===== src/rtl/acq_pkg.sv =====
// Shared constants and state encoding for the sample acquisition sequencer.
// Defaults match the 1024 x 14 sample RAM instance.
package acq_pkg;

  localparam int DEF_N_ENTRIES = 1024;
  localparam int DEF_ADDR_W    = 10;
  localparam int DEF_BIT_W     = 14;

  localparam int ST_W = 3;

  localparam logic [ST_W-1:0] ST_IDLE     = 3'd0;
  localparam logic [ST_W-1:0] ST_PRETRIG  = 3'd1;
  localparam logic [ST_W-1:0] ST_ARMED    = 3'd2;
  localparam logic [ST_W-1:0] ST_POSTTRIG = 3'd3;
  localparam logic [ST_W-1:0] ST_DONE     = 3'd4;
  localparam logic [ST_W-1:0] ST_READOUT  = 3'd5;

  typedef enum logic [ST_W-1:0] {
    S_IDLE     = ST_IDLE,
    S_PRETRIG  = ST_PRETRIG,
    S_ARMED    = ST_ARMED,
    S_POSTTRIG = ST_POSTTRIG,
    S_DONE     = ST_DONE,
    S_READOUT  = ST_READOUT
  } acq_state_e;

endpackage


===== src/rtl/sample_acq_ctrl_if.sv =====
// Sample RAM port bundle: the sequencer is master, the RAM is slave.
// The RAM samples address/enables on the falling clock edge.
interface sample_acq_ctrl_if #(
  parameter int ADDR_W = acq_pkg::DEF_ADDR_W,
  parameter int BIT_W  = acq_pkg::DEF_BIT_W
);

  logic [ADDR_W-1:0] ram_addr;
  logic              ram_wr_en;
  logic              ram_rd_en;
  logic [BIT_W-1:0]  ram_data_wr;
  logic [BIT_W-1:0]  ram_data_rd;

  modport master (
    output ram_addr,
    output ram_wr_en,
    output ram_rd_en,
    output ram_data_wr,
    input  ram_data_rd
  );

  modport slave (
    input  ram_addr,
    input  ram_wr_en,
    input  ram_rd_en,
    input  ram_data_wr,
    output ram_data_rd
  );

endinterface


===== src/rtl/acq_rd_pipe.sv =====
// Readout sequencing: rd_ptr/rd_cnt walk the record oldest-first and the
// RAM read data is registered into rd_data/rd_valid/rd_last one cycle later.
module acq_rd_pipe #(
  parameter int N_ENTRIES = acq_pkg::DEF_N_ENTRIES,
  parameter int ADDR_W    = $clog2(N_ENTRIES),
  parameter int BIT_W     = acq_pkg::DEF_BIT_W
) (
  input  logic              clk,
  input  logic              rst_n,
  input  logic              in_done,
  input  logic              in_readout,
  input  logic              flush,
  input  logic              rd_req,
  input  logic [ADDR_W-1:0] start_ptr,
  input  logic [BIT_W-1:0]  ram_data_rd,
  output logic [ADDR_W-1:0] rd_addr,
  output logic              rd_issue,
  output logic              rd_full,
  output logic [BIT_W-1:0]  rd_data,
  output logic              rd_valid,
  output logic              rd_last
);

  localparam logic [ADDR_W:0] FULL = (ADDR_W+1)'(N_ENTRIES);

  logic [ADDR_W-1:0] rd_ptr;
  logic [ADDR_W-1:0] cur_ptr;
  logic [ADDR_W:0]   rd_cnt;
  logic [ADDR_W:0]   cur_cnt;
  logic              active;
  logic              is_last;

  // DONE presents the record start so a request there is served at once
  assign active   = in_done | in_readout;
  assign cur_ptr  = in_done ? start_ptr : rd_ptr;
  assign cur_cnt  = in_done ? '0 : rd_cnt;
  assign rd_issue = rd_req & active & (cur_cnt != FULL);
  assign is_last  = cur_cnt == (FULL - 1'b1);
  assign rd_full  = in_readout & (rd_cnt == FULL);
  assign rd_addr  = cur_ptr;

  always_ff @(posedge clk or negedge rst_n) begin
    if (!rst_n) begin
      rd_ptr   <= '0;
      rd_cnt   <= '0;
      rd_data  <= '0;
      rd_valid <= 1'b0;
      rd_last  <= 1'b0;
    end else begin
      if (active) begin
        rd_ptr <= cur_ptr + {{(ADDR_W-1){1'b0}}, rd_issue};
        rd_cnt <= cur_cnt + {{ADDR_W{1'b0}}, rd_issue};
      end
      if (rd_issue)
        rd_data <= ram_data_rd;
      rd_valid <= rd_issue & ~flush;
      rd_last  <= rd_issue & ~flush & is_last;
    end
  end

endmodule


===== src/rtl/sample_acq_ctrl.sv =====
// Acquisition sequencer: circular capture with pre-trigger depth into the
// sample RAM, then time-ordered readout of the frozen record.
module sample_acq_ctrl #(
  parameter int N_ENTRIES = acq_pkg::DEF_N_ENTRIES,
  parameter int ADDR_W    = $clog2(N_ENTRIES),
  parameter int BIT_W     = acq_pkg::DEF_BIT_W
) (
  input  logic              clk,
  input  logic              rst_n,
  input  logic              arm,
  input  logic              abort,
  input  logic [ADDR_W-1:0] pretrig_len,
  input  logic [BIT_W-1:0]  sample_in,
  input  logic              sample_valid,
  input  logic              trig_in,
  sample_acq_ctrl_if.master ram,
  input  logic              rd_req,
  output logic [BIT_W-1:0]  rd_data,
  output logic              rd_valid,
  output logic              rd_last,
  output logic              busy,
  output logic              done,
  output logic [ADDR_W-1:0] trig_addr
);

  import acq_pkg::*;

  localparam logic [ADDR_W:0] N_CNT = (ADDR_W+1)'(N_ENTRIES);
  localparam logic [ADDR_W:0] ONE   = (ADDR_W+1)'(1);

  acq_state_e        state;
  logic [ADDR_W-1:0] wr_ptr;
  logic [ADDR_W-1:0] plen;
  logic [ADDR_W:0]   cnt;
  logic [ADDR_W:0]   post;
  logic              capturing;
  logic              in_done;
  logic              in_readout;
  logic              wr;
  logic              arm_ok;
  logic              flush;
  logic [ADDR_W-1:0] start_ptr;
  logic [ADDR_W-1:0] rd_addr;
  logic              rd_issue;
  logic              rd_full;

  assign capturing = (state == S_PRETRIG) |
                     (state == S_ARMED) |
                     (state == S_POSTTRIG);
  assign in_done    = state == S_DONE;
  assign in_readout = state == S_READOUT;
  assign wr         = capturing & sample_valid;
  assign arm_ok     = arm & ((state == S_IDLE) | in_done);
  assign flush      = abort | (arm & in_done);
  assign post       = N_CNT - {1'b0, plen};
  assign start_ptr  = trig_addr - plen;

  assign busy = capturing;
  assign done = in_done | in_readout;

  assign ram.ram_addr    = done ? rd_addr : wr_ptr;
  assign ram.ram_wr_en   = wr;
  assign ram.ram_rd_en   = rd_issue;
  assign ram.ram_data_wr = sample_in;

  always_ff @(posedge clk or negedge rst_n) begin
    if (!rst_n) begin
      state     <= S_IDLE;
      wr_ptr    <= '0;
      plen      <= '0;
      cnt       <= '0;
      trig_addr <= '0;
    end else begin
      if (wr)
        wr_ptr <= wr_ptr + 1'b1;
      if (abort) begin
        state <= S_IDLE;
      end else if (arm_ok) begin
        // pretrig_len is ADDR_W wide, so it never exceeds N_ENTRIES-1
        plen  <= pretrig_len;
        cnt   <= '0;
        state <= (pretrig_len == '0) ? S_ARMED : S_PRETRIG;
      end else begin
        unique case (state)
          S_PRETRIG: if (wr) begin
            cnt <= cnt + 1'b1;
            if ((cnt + 1'b1) == {1'b0, plen})
              state <= S_ARMED;
          end
          S_ARMED: if (wr && trig_in) begin
            trig_addr <= wr_ptr;
            cnt       <= post - 1'b1;
            state     <= (post == ONE) ? S_DONE : S_POSTTRIG;
          end
          S_POSTTRIG: if (wr) begin
            cnt <= cnt - 1'b1;
            if (cnt == ONE)
              state <= S_DONE;
          end
          S_DONE: if (rd_req)
            state <= S_READOUT;
          S_READOUT: if (rd_full)
            state <= S_DONE;
          default: ;
        endcase
      end
    end
  end

  acq_rd_pipe #(
    .N_ENTRIES (N_ENTRIES),
    .ADDR_W    (ADDR_W),
    .BIT_W     (BIT_W)
  ) u_rd_pipe (
    .clk         (clk),
    .rst_n       (rst_n),
    .in_done     (in_done),
    .in_readout  (in_readout),
    .flush       (flush),
    .rd_req      (rd_req),
    .start_ptr   (start_ptr),
    .ram_data_rd (ram.ram_data_rd),
    .rd_addr     (rd_addr),
    .rd_issue    (rd_issue),
    .rd_full     (rd_full),
    .rd_data     (rd_data),
    .rd_valid    (rd_valid),
    .rd_last     (rd_last)
  );

endmodule


===== src/flat_wrapper.sv =====
// flat-port wrapper written by rule: the top's interface ports become plain ports
module sample_acq_ctrl_flat import acq_pkg::*;
#(
  parameter int N_ENTRIES = acq_pkg::DEF_N_ENTRIES,
  parameter int ADDR_W    = $clog2(N_ENTRIES),
  parameter int BIT_W     = acq_pkg::DEF_BIT_W
)
  (clk, rst_n, arm, abort, pretrig_len, sample_in, sample_valid, trig_in, rd_req, rd_data, rd_valid, rd_last, busy, done, trig_addr, ram_ram_addr, ram_ram_wr_en, ram_ram_rd_en, ram_ram_data_wr, ram_ram_data_rd);
  sample_acq_ctrl_if #(.ADDR_W(ADDR_W), .BIT_W(BIT_W)) ram_i ();
  input  logic clk;
  input  logic rst_n;
  input  logic arm;
  input  logic abort;
  input  logic [ADDR_W-1:0] pretrig_len;
  input  logic [BIT_W-1:0] sample_in;
  input  logic sample_valid;
  input  logic trig_in;
  input  logic rd_req;
  output logic [BIT_W-1:0] rd_data;
  output logic rd_valid;
  output logic rd_last;
  output logic busy;
  output logic done;
  output logic [ADDR_W-1:0] trig_addr;
  output wire logic [$bits(ram_i.ram_addr)-1:0] ram_ram_addr;
  output wire logic [$bits(ram_i.ram_wr_en)-1:0] ram_ram_wr_en;
  output wire logic [$bits(ram_i.ram_rd_en)-1:0] ram_ram_rd_en;
  output wire logic [$bits(ram_i.ram_data_wr)-1:0] ram_ram_data_wr;
  input wire logic [$bits(ram_i.ram_data_rd)-1:0] ram_ram_data_rd;
  assign ram_ram_addr = ram_i.ram_addr;
  assign ram_ram_wr_en = ram_i.ram_wr_en;
  assign ram_ram_rd_en = ram_i.ram_rd_en;
  assign ram_ram_data_wr = ram_i.ram_data_wr;
  assign ram_i.ram_data_rd = ram_ram_data_rd;
  sample_acq_ctrl #(.N_ENTRIES(N_ENTRIES), .ADDR_W(ADDR_W), .BIT_W(BIT_W)) u_core (.clk(clk), .rst_n(rst_n), .arm(arm), .abort(abort), .pretrig_len(pretrig_len), .sample_in(sample_in), .sample_valid(sample_valid), .trig_in(trig_in), .ram(ram_i), .rd_req(rd_req), .rd_data(rd_data), .rd_valid(rd_valid), .rd_last(rd_last), .busy(busy), .done(done), .trig_addr(trig_addr));
endmodule

===== config.mk =====
export PLATFORM = asap7
export DESIGN_NAME = sample_acq_ctrl_flat
export DESIGN_NICKNAME = d
export VERILOG_FILES = /design/src/rtl/acq_pkg.sv /design/src/rtl/sample_acq_ctrl_if.sv /design/src/rtl/acq_rd_pipe.sv /design/src/rtl/sample_acq_ctrl.sv /design/src/flat_wrapper.sv
export SDC_FILE = /design/constraint.sdc
export NUM_CORES = 1
export LEC_CHECK = 0
export ABC_CLOCK_PERIOD_IN_PS = 1040
export BUFFER_PORTS_ARGS = -buffer_cell BUFx2_ASAP7_75t_R
export CORE_UTILIZATION = 40
export CORNER = WC
export DETAILED_ROUTE_END_ITERATION = 6
export PLACE_DENSITY_LB_ADDON = 0.08
export SYNTH_ARGS = -nofsm -noshare
export SYNTH_HDL_FRONTEND = slang
export SYNTH_SLANG_ARGS = --single-unit
export TNS_END_PERCENT = 50

===== constraint.sdc =====
# times in ps, capacitances in fF
create_clock -name clk -period 1040 [get_ports clk]
set_input_delay 156 -clock clk [delete_from_list [all_inputs] [get_ports clk]]
set_output_delay 156 -clock clk [all_outputs]
set_load 3 [all_outputs]

==> results.yml, run 1 <==
outcome:
  status: "completed"
timing:
  post-route-period-util_pct: 87.21
  fin_setup_tns_ps: 0
  slew_violations: 0
  fmax_mhz: 1103
  slew-limit-headroom_pct: 30.74
  min_period_ps: 907.0
  finClkSkew_ps: 7.760
  report.final.hold_viol_count: 0
  grt_setup_unrepaired: "false"
  worst_pin_slew_ps: 221.6
  setup_viol: 0
worst_setup_path:
  endpoint_kind: "primary output"
  path_class: "flip-flop to primary output"
  critPathMaxFanout: 5
  r2r_cells: 13
  cp-start-kind: "flip-flop"
  cp.required_ps: 884
  critical_path_arrival_ps: 751
synth:
  synth_top_area_share_pct: 37.73
  syn_inst: 594
  ys_seq_elements: 81
  synth_area_per_cell_sq_um: 0.1370
  ys_types: 44
  synth.yosys.warnings: 1
  synth_area_leaders: "DFFASRHQNx1 38%, XNOR2x2 6.5%, AO21x1 5.6%"
  synth_top_area_cell: "DFFASRHQNx1"
  ys_seq_area_share_pct: 37.73
  syn_area_sq_um: 81.39
cells_and_area:
  diodes: 0
  area_growth_pct: 12.45
  final_nets: 754
  layout_common_cells: "81 x DFFASRHQNx1, 81 x TIEHIx1, 72 x BUFx2"
  drive_gt1_share_pct: 32.87
  stdcell_count: 816
placement:
  finalWeightedCongestion: 0.5482
  placed_cells: 800
  port-buffer-count: 70
  dp_hpwl_um: 1335
die:
  rows: 52
  die_w_um: 16.26
  initial_core_util_pct: 40.82
  dieHeight_um: 16.26
  core-area_sq_um: 199.4
  design.die.area_sq_um: 264.5
  num_io_pins: 99
global_route:
  grt_pass1_wl_um: 2820
  first_global_vias: 5467
  grt_max_degree: 66
  track_usage_pct: 8.366
  overflow: 0
run:
  maxCapViolCount: 0
detailed_routing:
  m4_length_um: 131
  m3_length_um: 858
  final_antenna_net_count: 0
  drt_pass1_iterations: 3
  via_count: 5827
  route.detailed.wl_per_inst_um: 2.202
  route.detailed.drc: 0
  wl_m2_um: 747
  drt_iter0_drc: 181
  viasPerCell: 7.141
  wirelength_um: 1797
clock_tree:
  clk_latency_ps: 97
  cts_tree: "built"
  cts_buffer_depth: 2
  ctsResizeCount: 0
  post-cts-setup-buffer-count: 0
  cts-buffers-inserted: 9
  clkTransAtPathRegs_ps: 45
  h-tree-depth: 3
  clock-sinks: 81
  cts_hold_buf: 0
  cts_root_buffer: "BUFx4"
power_and_ir_drop:
  power.internal_w: 0.0002714
  powerDensity_mw_per_mm2: 5236
  p_seq_share_pct: 32.4
  combPwrFrac_pct: 57.4
  pwr-share-clk_pct: 10.3
  power.switching_w: 0.0002069
  ir_drop_mv: 1.189
  leakage_nw: 854.8
  p_sw_share_pct: 43.17
worst_hold_path:
  holdCritPathClass: "input pin to asynchronous set/reset pin"
cell usage after synthesis, drive strengths merged:
library cell	count
AND2	50
AND3	26
AND4	8
AND5	3
AO21	53
AO211	1
AO22	10
AO221	7
AO222	1
AO31	1
AO32	3
AOI21	17
AOI211	2
AOI22	4
AOI221	1
BUF	52
DFFASRHQN	81
FA	2
INV	60
MAJ	4
NAND2	30
NAND3	1
NOR2	21
NOR3	3
OA21	22
OA211	11
OA22	1
OAI21	12
OAI22	4
OR2	2
OR3	28
OR4	12
OR5	9
TIEHI	1
XNOR2	36
XOR2	15
power by group through the flow:
stage	Sequential, W	Clock [W]	Combinational (W)
after floorplan	0.000132	0	0.000260
after global placement	0.000157	0	0.000274
after detailed placement	0.000157	0	0.000275
after CTS	0.000155	0.0000500	0.000275
after global routing	0.000159	0.0000521	0.000288
final	0.000155	0.0000491	0.000275
flip-flops by register name, summed over array words and instances, names as in the netlist:
signal and flops:
u_core.u_rd_pipe.rd_data 14, u_core.cnt 11, u_core.u_rd_pipe.rd_cnt 11, u_core.plen 10, u_core.trig_addr 10, u_core.u_rd_pipe.rd_ptr 10
u_core.wr_ptr 10, u_core.state 3, u_core.u_rd_pipe.rd_last 1, u_core.u_rd_pipe.rd_valid 1
worst max-delay path, stage by stage (launching register included):
cell	delay, ps
DFFASRHQNx1	125
INVx1	40
AND2x2	39
FAx1	29
INVx1	31
FAx1	49
AO21x1	50
AO221x1	60
AO222x2	73
AND3x1	27
OA21x2	39
NOR3x1	28
AOI21x1	21
BUFx2	42
layer usage:
| layer | vias to the layer above | part of all wire (%) | GRT usage [%] |
|---|---|---|---|
| M7 | - | 0 | 0 |
| M2 | 3285 | 42 | 20.16 |
| M4 | 75 | 7.3 | 2.068 |
| M1 | 2155 | - | - |
| M5 | 0 | 3.3 | 2.194 |
| M3 | 312 | 48 | 16.41 |
| M6 | 0 | 0 | 0 |
through the flow:
stage | hold slack, ps | setup slack, ps | power (W) | utilization (%) | area [sq um]
global route | 46.42 | 99.63 | 0.0004984 | 45.90 | 91.52
floorplan | 94.38 | 294.1 | 0.0003916 | - | 84.88
CTS | 50.20 | 129.2 | 0.0004806 | 45.90 | 91.52
finish | 51.15 | 133.0 | 0.0004792 | 45.90 | 91.52
global placement | 101.8 | 253.0 | 0.0004311 | 44.78 | 89.29
detailed placement | 101.7 | 244.2 | 0.0004318 | 44.78 | 89.29
final cells by class:
type / instances / area [sq um]
clock buffers: 10 / 1.123
clock inverters: 6 / 1.108
fillers: 1037 / 107.9
inverters: 60 / 2.639
multi-input cells: 400 / 43.92
flip-flops and latches: 81 / 30.71
well taps: 104 / 3.033
tie cells: 81 / 3.543
repair buffers: 74 / 5.453
final timing paths:
kind,from,endpoint,slack [ps]
hold reg to reg,u_core.u_rd_pipe.rd_data[11]$_DFFE_PN0P_,u_core.u_rd_pipe.rd_data[11]$_DFFE_PN0P_,101
setup reg to reg,u_core.plen[0]$_DFFE_PN0P_,u_core.u_rd_pipe.rd_ptr[9]$_DFFE_PN0P_,243
setup / recovery,u_core.plen[0]$_DFFE_PN0P_,ram_ram_addr[9],133
hold / removal,rst_n,u_core.plen[6]$_DFFE_PN0P_,51
min in group clk,abort,u_core.state[2]$_DFFE_PN0P_,66
max in group asynchronous,rst_n,u_core.u_rd_pipe.rd_data[8]$_DFFE_PN0P_,813
logic make-up after synthesis:
logic type	synth area share, %
AND/OR/NAND/NOR	22.12
other	0.05374
buffers and inverters	8.259
XOR/XNOR	10.10
flip-flops	37.73
AO/OA/AOI/OAI	20.58
adder cells (fa/ha/maj)	1.147
Note: power is estimated with default switching activity, not from simulation.
==> run 2, diff against run 1 <==
==> constraint.sdc (replaced) <==
# times in ps, capacitances in fF
create_clock -name clk -period 1040 [get_ports clk]
set_input_delay 208 -clock clk [delete_from_list [all_inputs] [get_ports clk]]
set_output_delay 208 -clock clk [all_outputs]
set_load 3 [all_outputs]
==> results.yml, run 2 (same netlist as run 1, synthesis figures left out) <==
detailed_routing:
  route.detailed.wl_per_inst_um: 2.196
  viasPerCell: 7.239
  m4_length_um: 147
  drt_iter0_drc: 171
  wl_m2_um: 725
  route.detailed.drc: 0
  final_antenna_net_count: 0
  via_count: 5907
  m3_length_um: 858
  drt_pass1_iterations: 4
  wirelength_um: 1792
cells_and_area:
  largest_register_ff_count: 14
  regMostFlops: "u_core.u_rd_pipe.rd_data"
  final_nets: 755
  layout_common_cells: "81 x DFFASRHQNx1, 81 x TIEHIx1, 75 x BUFx2"
  design_area_sq_um: 90.76
  area_growth_pct: 11.52
  diodes: 0
  drive_gt1_share_pct: 32.87
  top_regs: "u_core.u_rd_pipe.rd_data (14), u_core.cnt (11), u_core.u_rd_pipe.rd_cnt (11)"
worst_setup_path:
  endpoint_kind: "primary output"
  path_class: "flip-flop to primary output"
  cp-start-kind: "flip-flop"
  critPathMaxFanout: 5
  critical_path_arrival_ps: 751
  cp.required_ps: 832
clock_tree:
  cts-buffers-inserted: 9
  cts_tree: "built"
  clkTransAtPathRegs_ps: 39
  cts_root_buffer: "BUFx4"
  cts_hold_buf: 0
  cts_buffer_depth: 2
  clock-sinks: 81
  post-cts-setup-buffer-count: 0
  h-tree-depth: 3
  ctsResizeCount: 0
  clk_latency_ps: 94
worst_hold_path:
  holdCritPathClass: "flip-flop to flip-flop"
placement:
  port-buffer-count: 70
  placed_area_sq_um: 89.33
  dp_hpwl_um: 1341
  finalWeightedCongestion: 0.5475
timing:
  min_period_ps: 959.0
  post-route-period-util_pct: 92.21
  setup_viol: 0
  fmax_mhz: 1043
  slew_violations: 0
  finClkSkew_ps: 6.815
  report.final.hold_viol_count: 0
  fin_setup_tns_ps: 0
  worst_pin_slew_ps: 241.8
  slew-limit-headroom_pct: 24.45
  grt_setup_unrepaired: "false"
die:
  num_io_pins: 99
  initial_core_util_pct: 40.82
  rows: 52
  design.die.area_sq_um: 264.5
  core-area_sq_um: 199.4
  dieHeight_um: 16.26
  die_w_um: 16.26
global_route:
  track_usage_pct: 8.348
  first_global_vias: 5388
  grt_max_degree: 49
  grt_pass1_wl_um: 2782
  overflow: 0
power_and_ir_drop:
  leakage_nw: 846.7
  ir_drop_mv: 1.126
  powerDensity_mw_per_mm2: 5195
outcome:
  status: "completed"
run:
  maxCapViolCount: 0
## run 2: layout make-up
| cell class | count | area (sq um) |
|---|---|---|
| Tie cell | 81 | 3.543 |
| Sequential cell | 81 | 30.71 |
| Clock inverter | 4 | 0.3645 |
| Fill cell | 1086 | 108.6 |
| Tap cell | 104 | 3.033 |
| Inverter | 60 | 2.639 |
| Multi-Input combinational cell | 400 | 43.92 |
| Timing Repair Buffer | 75 | 5.497 |
| Clock buffer | 11 | 1.064 |
## run 2: metrics by stage
stage	instances	total power [W]	hold slack [ps]	util, %	worst slack (ps)
floorplan	674	0.0003916	94.38	-	260.0
global placement	801	0.0004310	101.7	44.80	203.1
detailed placement	801	0.0004321	101.8	44.80	194.2
CTS	816	0.0004736	101.9	45.52	79.74
global route	816	0.0004919	103.4	45.52	50.86
finish	816	0.0004715	100.7	45.52	81.00
## run 2: worst paths after layout
kind | startpoint | endpoint | slack, ps | cells past startpoint
worst max-delay path | u_core.plen[0]$_DFFE_PN0P_ | ram_ram_addr[9] | 81 | 13
worst min-delay path | u_core.u_rd_pipe.rd_cnt[5]$_DFFE_PN0P_ | u_core.u_rd_pipe.rd_cnt[5]$_DFFE_PN0P_ | 101 | 1
worst max register to register | u_core.plen[0]$_DFFE_PN0P_ | u_core.u_rd_pipe.rd_ptr[9]$_DFFE_PN0P_ | 243 | 13
worst min register to register | u_core.u_rd_pipe.rd_cnt[5]$_DFFE_PN0P_ | u_core.u_rd_pipe.rd_cnt[5]$_DFFE_PN0P_ | 101 | 1
max in group asynchronous | rst_n | u_core.u_rd_pipe.rd_last$_DFF_PN0_ | 708 | 2
min in group asynchronous | rst_n | u_core.plen[7]$_DFFE_PN0P_ | 127 | 1
## run 2: worst max-delay path: stages, from the launching register on
cell	delay (ps)
DFFASRHQNx1	119
INVx1	35
AND2x2	42
FAx1	40
INVx1	31
FAx1	63
AO21x1	47
AO221x1	57
AO222x2	54
AND3x1	38
OA21x2	36
NOR3x1	27
AOI21x1	25
BUFx2	41
## run 2: power by group
group | internal (W) | switching, W | leakage (nW)
combinational | 0.000143 | 0.000133 | 641
sequential | 0.000110 | 0.0000437 | 183
clock | 0.0000154 | 0.0000261 | 22.7
## run 2: per-layer routing
layer  global-route usage, %  vias to the layer above  part of all wire [%]
M2                     19.98                     3320                    40
M6                         0                        0                     0
M7                         0                        -                     0
M4                     2.381                       77                   8.2
M3                     16.21                      354                    48
M1                         -                     2156                     -
M5                     2.256                        0                   3.3
==> run 3, diff against run 2 <==
--- a/config.mk
+++ b/config.mk
@@ -10,7 +10,7 @@
 export CORE_UTILIZATION = 40
 export CORNER = WC
 export DETAILED_ROUTE_END_ITERATION = 6
-export PLACE_DENSITY_LB_ADDON = 0.08
+export PLACE_DENSITY = 0.6
 export SYNTH_ARGS = -nofsm -noshare
 export SYNTH_HDL_FRONTEND = slang
 export SYNTH_SLANG_ARGS = --single-unit
==> results.yml, run 3 (same netlist as run 1, synthesis figures left out) <==
outcome:
  status: "completed"
placement:
  dp_hpwl_um: 1304
  port-buffer-count: 70
  placed_area_sq_um: 89.26
  finalWeightedCongestion: 0.5385
  pre_cts_ws_ps: 198.8
  placed_cells: 800
worst_setup_path:
  path_cells: "INVx1 -> FAx1 -> INVx1 -> FAx1 -> AO21x1 -> AO221x1 -> AO222x2 -> AND3x1 -> OA21x2 -> NOR3x1 -> AOI21x1 -> BUFx2"
  r2r_cells: 13
  reg2reg_from: "u_core.plen[0]$_DFFE_PN0P_"
  crit_buf_inv: 3
  critPathMaxFanout: 4
  critPathLaunch: "u_core.plen[1]$_DFFE_PN0P_"
  cp-start-kind: "flip-flop"
  crit_family: "compound AO/OA/AOI/OAI gates"
  endpoint_kind: "primary output"
  cpPeakStageDelay_ps: 120
  path_class: "flip-flop to primary output"
  r2r_slack_ps: 248
  slowest_stage: "DFFASRHQNx1"
  reg2reg_to: "u_core.u_rd_pipe.rd_ptr[9]$_DFFE_PN0P_"
  cp.required_ps: 832
  critical_path_arrival_ps: 748
cells_and_area:
  regMostFlops: "u_core.u_rd_pipe.rd_data"
  final_nets: 754
  register_area_sq_um: 30.71
  fillers: 1063
  design_area_sq_um: 91.34
  multi_input_area_sq_um: 43.92
  diodes: 0
  drive_gt1_share_pct: 32.87
  top_regs: "u_core.u_rd_pipe.rd_data (14), u_core.cnt (11), u_core.u_rd_pipe.rd_cnt (11)"
  area_growth_pct: 12.24
  largest_register_ff_count: 14
  layout_common_cells: "81 x DFFASRHQNx1, 81 x TIEHIx1, 72 x BUFx2"
  stdcell_count: 816
die:
  num_io_pins: 99
  die_w_um: 16.26
  core-area_sq_um: 199.4
  rows: 52
  design.die.area_sq_um: 264.5
  initial_core_util_pct: 40.82
  dieHeight_um: 16.26
detailed_routing:
  wirelength_um: 1747
  drt_iter0_drc: 140
  drt_pass1_iterations: 4
  viasPerCell: 7.210
  route.detailed.drc: 0
  route.detailed.wl_per_inst_um: 2.141
  via_count: 5883
  final_antenna_net_count: 0
power_and_ir_drop:
  pwr-share-clk_pct: 9.7
  combPwrFrac_pct: 57.8
  p_seq_share_pct: 32.5
  ir_drop_mv: 1.143
  powerDensity_mw_per_mm2: 5209
  power.internal_w: 0.0002685
  leakage_nw: 850.5
  power.switching_w: 0.0002065
  p_sw_share_pct: 43.39
global_route:
  top_usage_layer: "M2"
  overflow: 0
  grt_util_m3_pct: 16.20
  m2_usage_pct: 18.59
  grt_max_degree: 43
  grt_pass1_wl_um: 2742
  first_global_vias: 5440
  grt.m4_usage_pct: 2.455
  track_usage_pct: 8.143
worst_hold_path:
  worstHoldPathCells: 2
  holdCritPathClass: "flip-flop to flip-flop"
  min_to: "u_core.u_rd_pipe.rd_data[10]$_DFFE_PN0P_"
  min_from: "u_core.u_rd_pipe.rd_data[10]$_DFFE_PN0P_"
timing:
  holdWs_ps: 101.2
  slew_violations: 0
  fin_setup_tns_ps: 0
  grt_setup_unrepaired: "false"
  slew-limit-headroom_pct: 33.80
  setup_viol: 0
  min_period_ps: 955.8
  finClkSkew_ps: 8.621
  fmax_mhz: 1046
  worst_slack_ps: 84.22
  worst_pin_slew_ps: 211.8
  post-route-period-util_pct: 91.90
  report.final.hold_viol_count: 0
clock_tree:
  cts_buffer_depth: 2
  ctsResizeCount: 0
  cts_tree: "built"
  clkTransAtPathRegs_ps: 46
  cts-buffers-inserted: 9
  clock-sinks: 81
  post-cts-setup-buffer-count: 0
  cts_hold_buf: 0
  cts_root_buffer: "BUFx4"
  clk_latency_ps: 99
  h-tree-depth: 3
run:
  maxCapViolCount: 0
run 3: worst max path at each step:
| stage | end | slack, ps | cells past startpoint |
|---|---|---|---|
| 6_report | ram_ram_addr[9] | 84 | 12 |
| 3_3_place_gp | ram_ram_addr[9] | 206 | 13 |
| 2_1_floorplan | ram_ram_addr[9] | 260 | 12 |
| 4_1_cts | ram_ram_addr[9] | 83 | 12 |
| 5_1_grt | ram_ram_addr[9] | 47 | 13 |
| 3_5_place_dp | ram_ram_addr[9] | 199 | 13 |
run 3: cell type report:
| class | count | area share, % |
|---|---|---|
| inverter | 60 | 2.889 |
| sequential | 81 | 33.62 |
| clock inverter | 7 | 1.277 |
| tie | 81 | 3.879 |
| clock buffer | 9 | 1.006 |
| timing repair buffer | 74 | 5.938 |
| tap | 104 | 3.320 |
| multi-input combinational | 400 | 48.08 |
run 3: power groups by stage:
stage | clock [W] | sequential, W | combinational [W]
floorplan | 0 | 0.000132 | 0.000260
global placement | 0 | 0.000156 | 0.000272
detailed placement | 0 | 0.000156 | 0.000274
CTS | 0.0000472 | 0.000154 | 0.000275
global route | 0.0000496 | 0.000158 | 0.000288
finish | 0.0000461 | 0.000155 | 0.000275
run 3: worst register-to-register path, delay by kind of cell, from the launching register on:
family / cells / stage delay (ps)
DFF: 1 / 116
AOI/OAI and AO/OA: 3 / 136
adders and majority gates: 2 / 103
xor gates and xnor gates: 2 / 109
and+or+nand+nor: 4 / 261
buffers and inverters: 2 / 66
run 3: metrics by stage:
step	utilization, %	total power [W]
3_3_place_gp	44.76	0.0004280
3_5_place_dp	44.76	0.0004305
6_report	45.81	0.0004758
4_1_cts	45.81	0.0004764
2_1_floorplan	-	0.0003916
5_1_grt	45.81	0.0004947
run 3: routing by layer:
metal	wire, um	part of all wire [%]
M2	688	39
M3	844	48
M4	149	8.5
M5	64	3.7
M6	0	0
M7	0	0
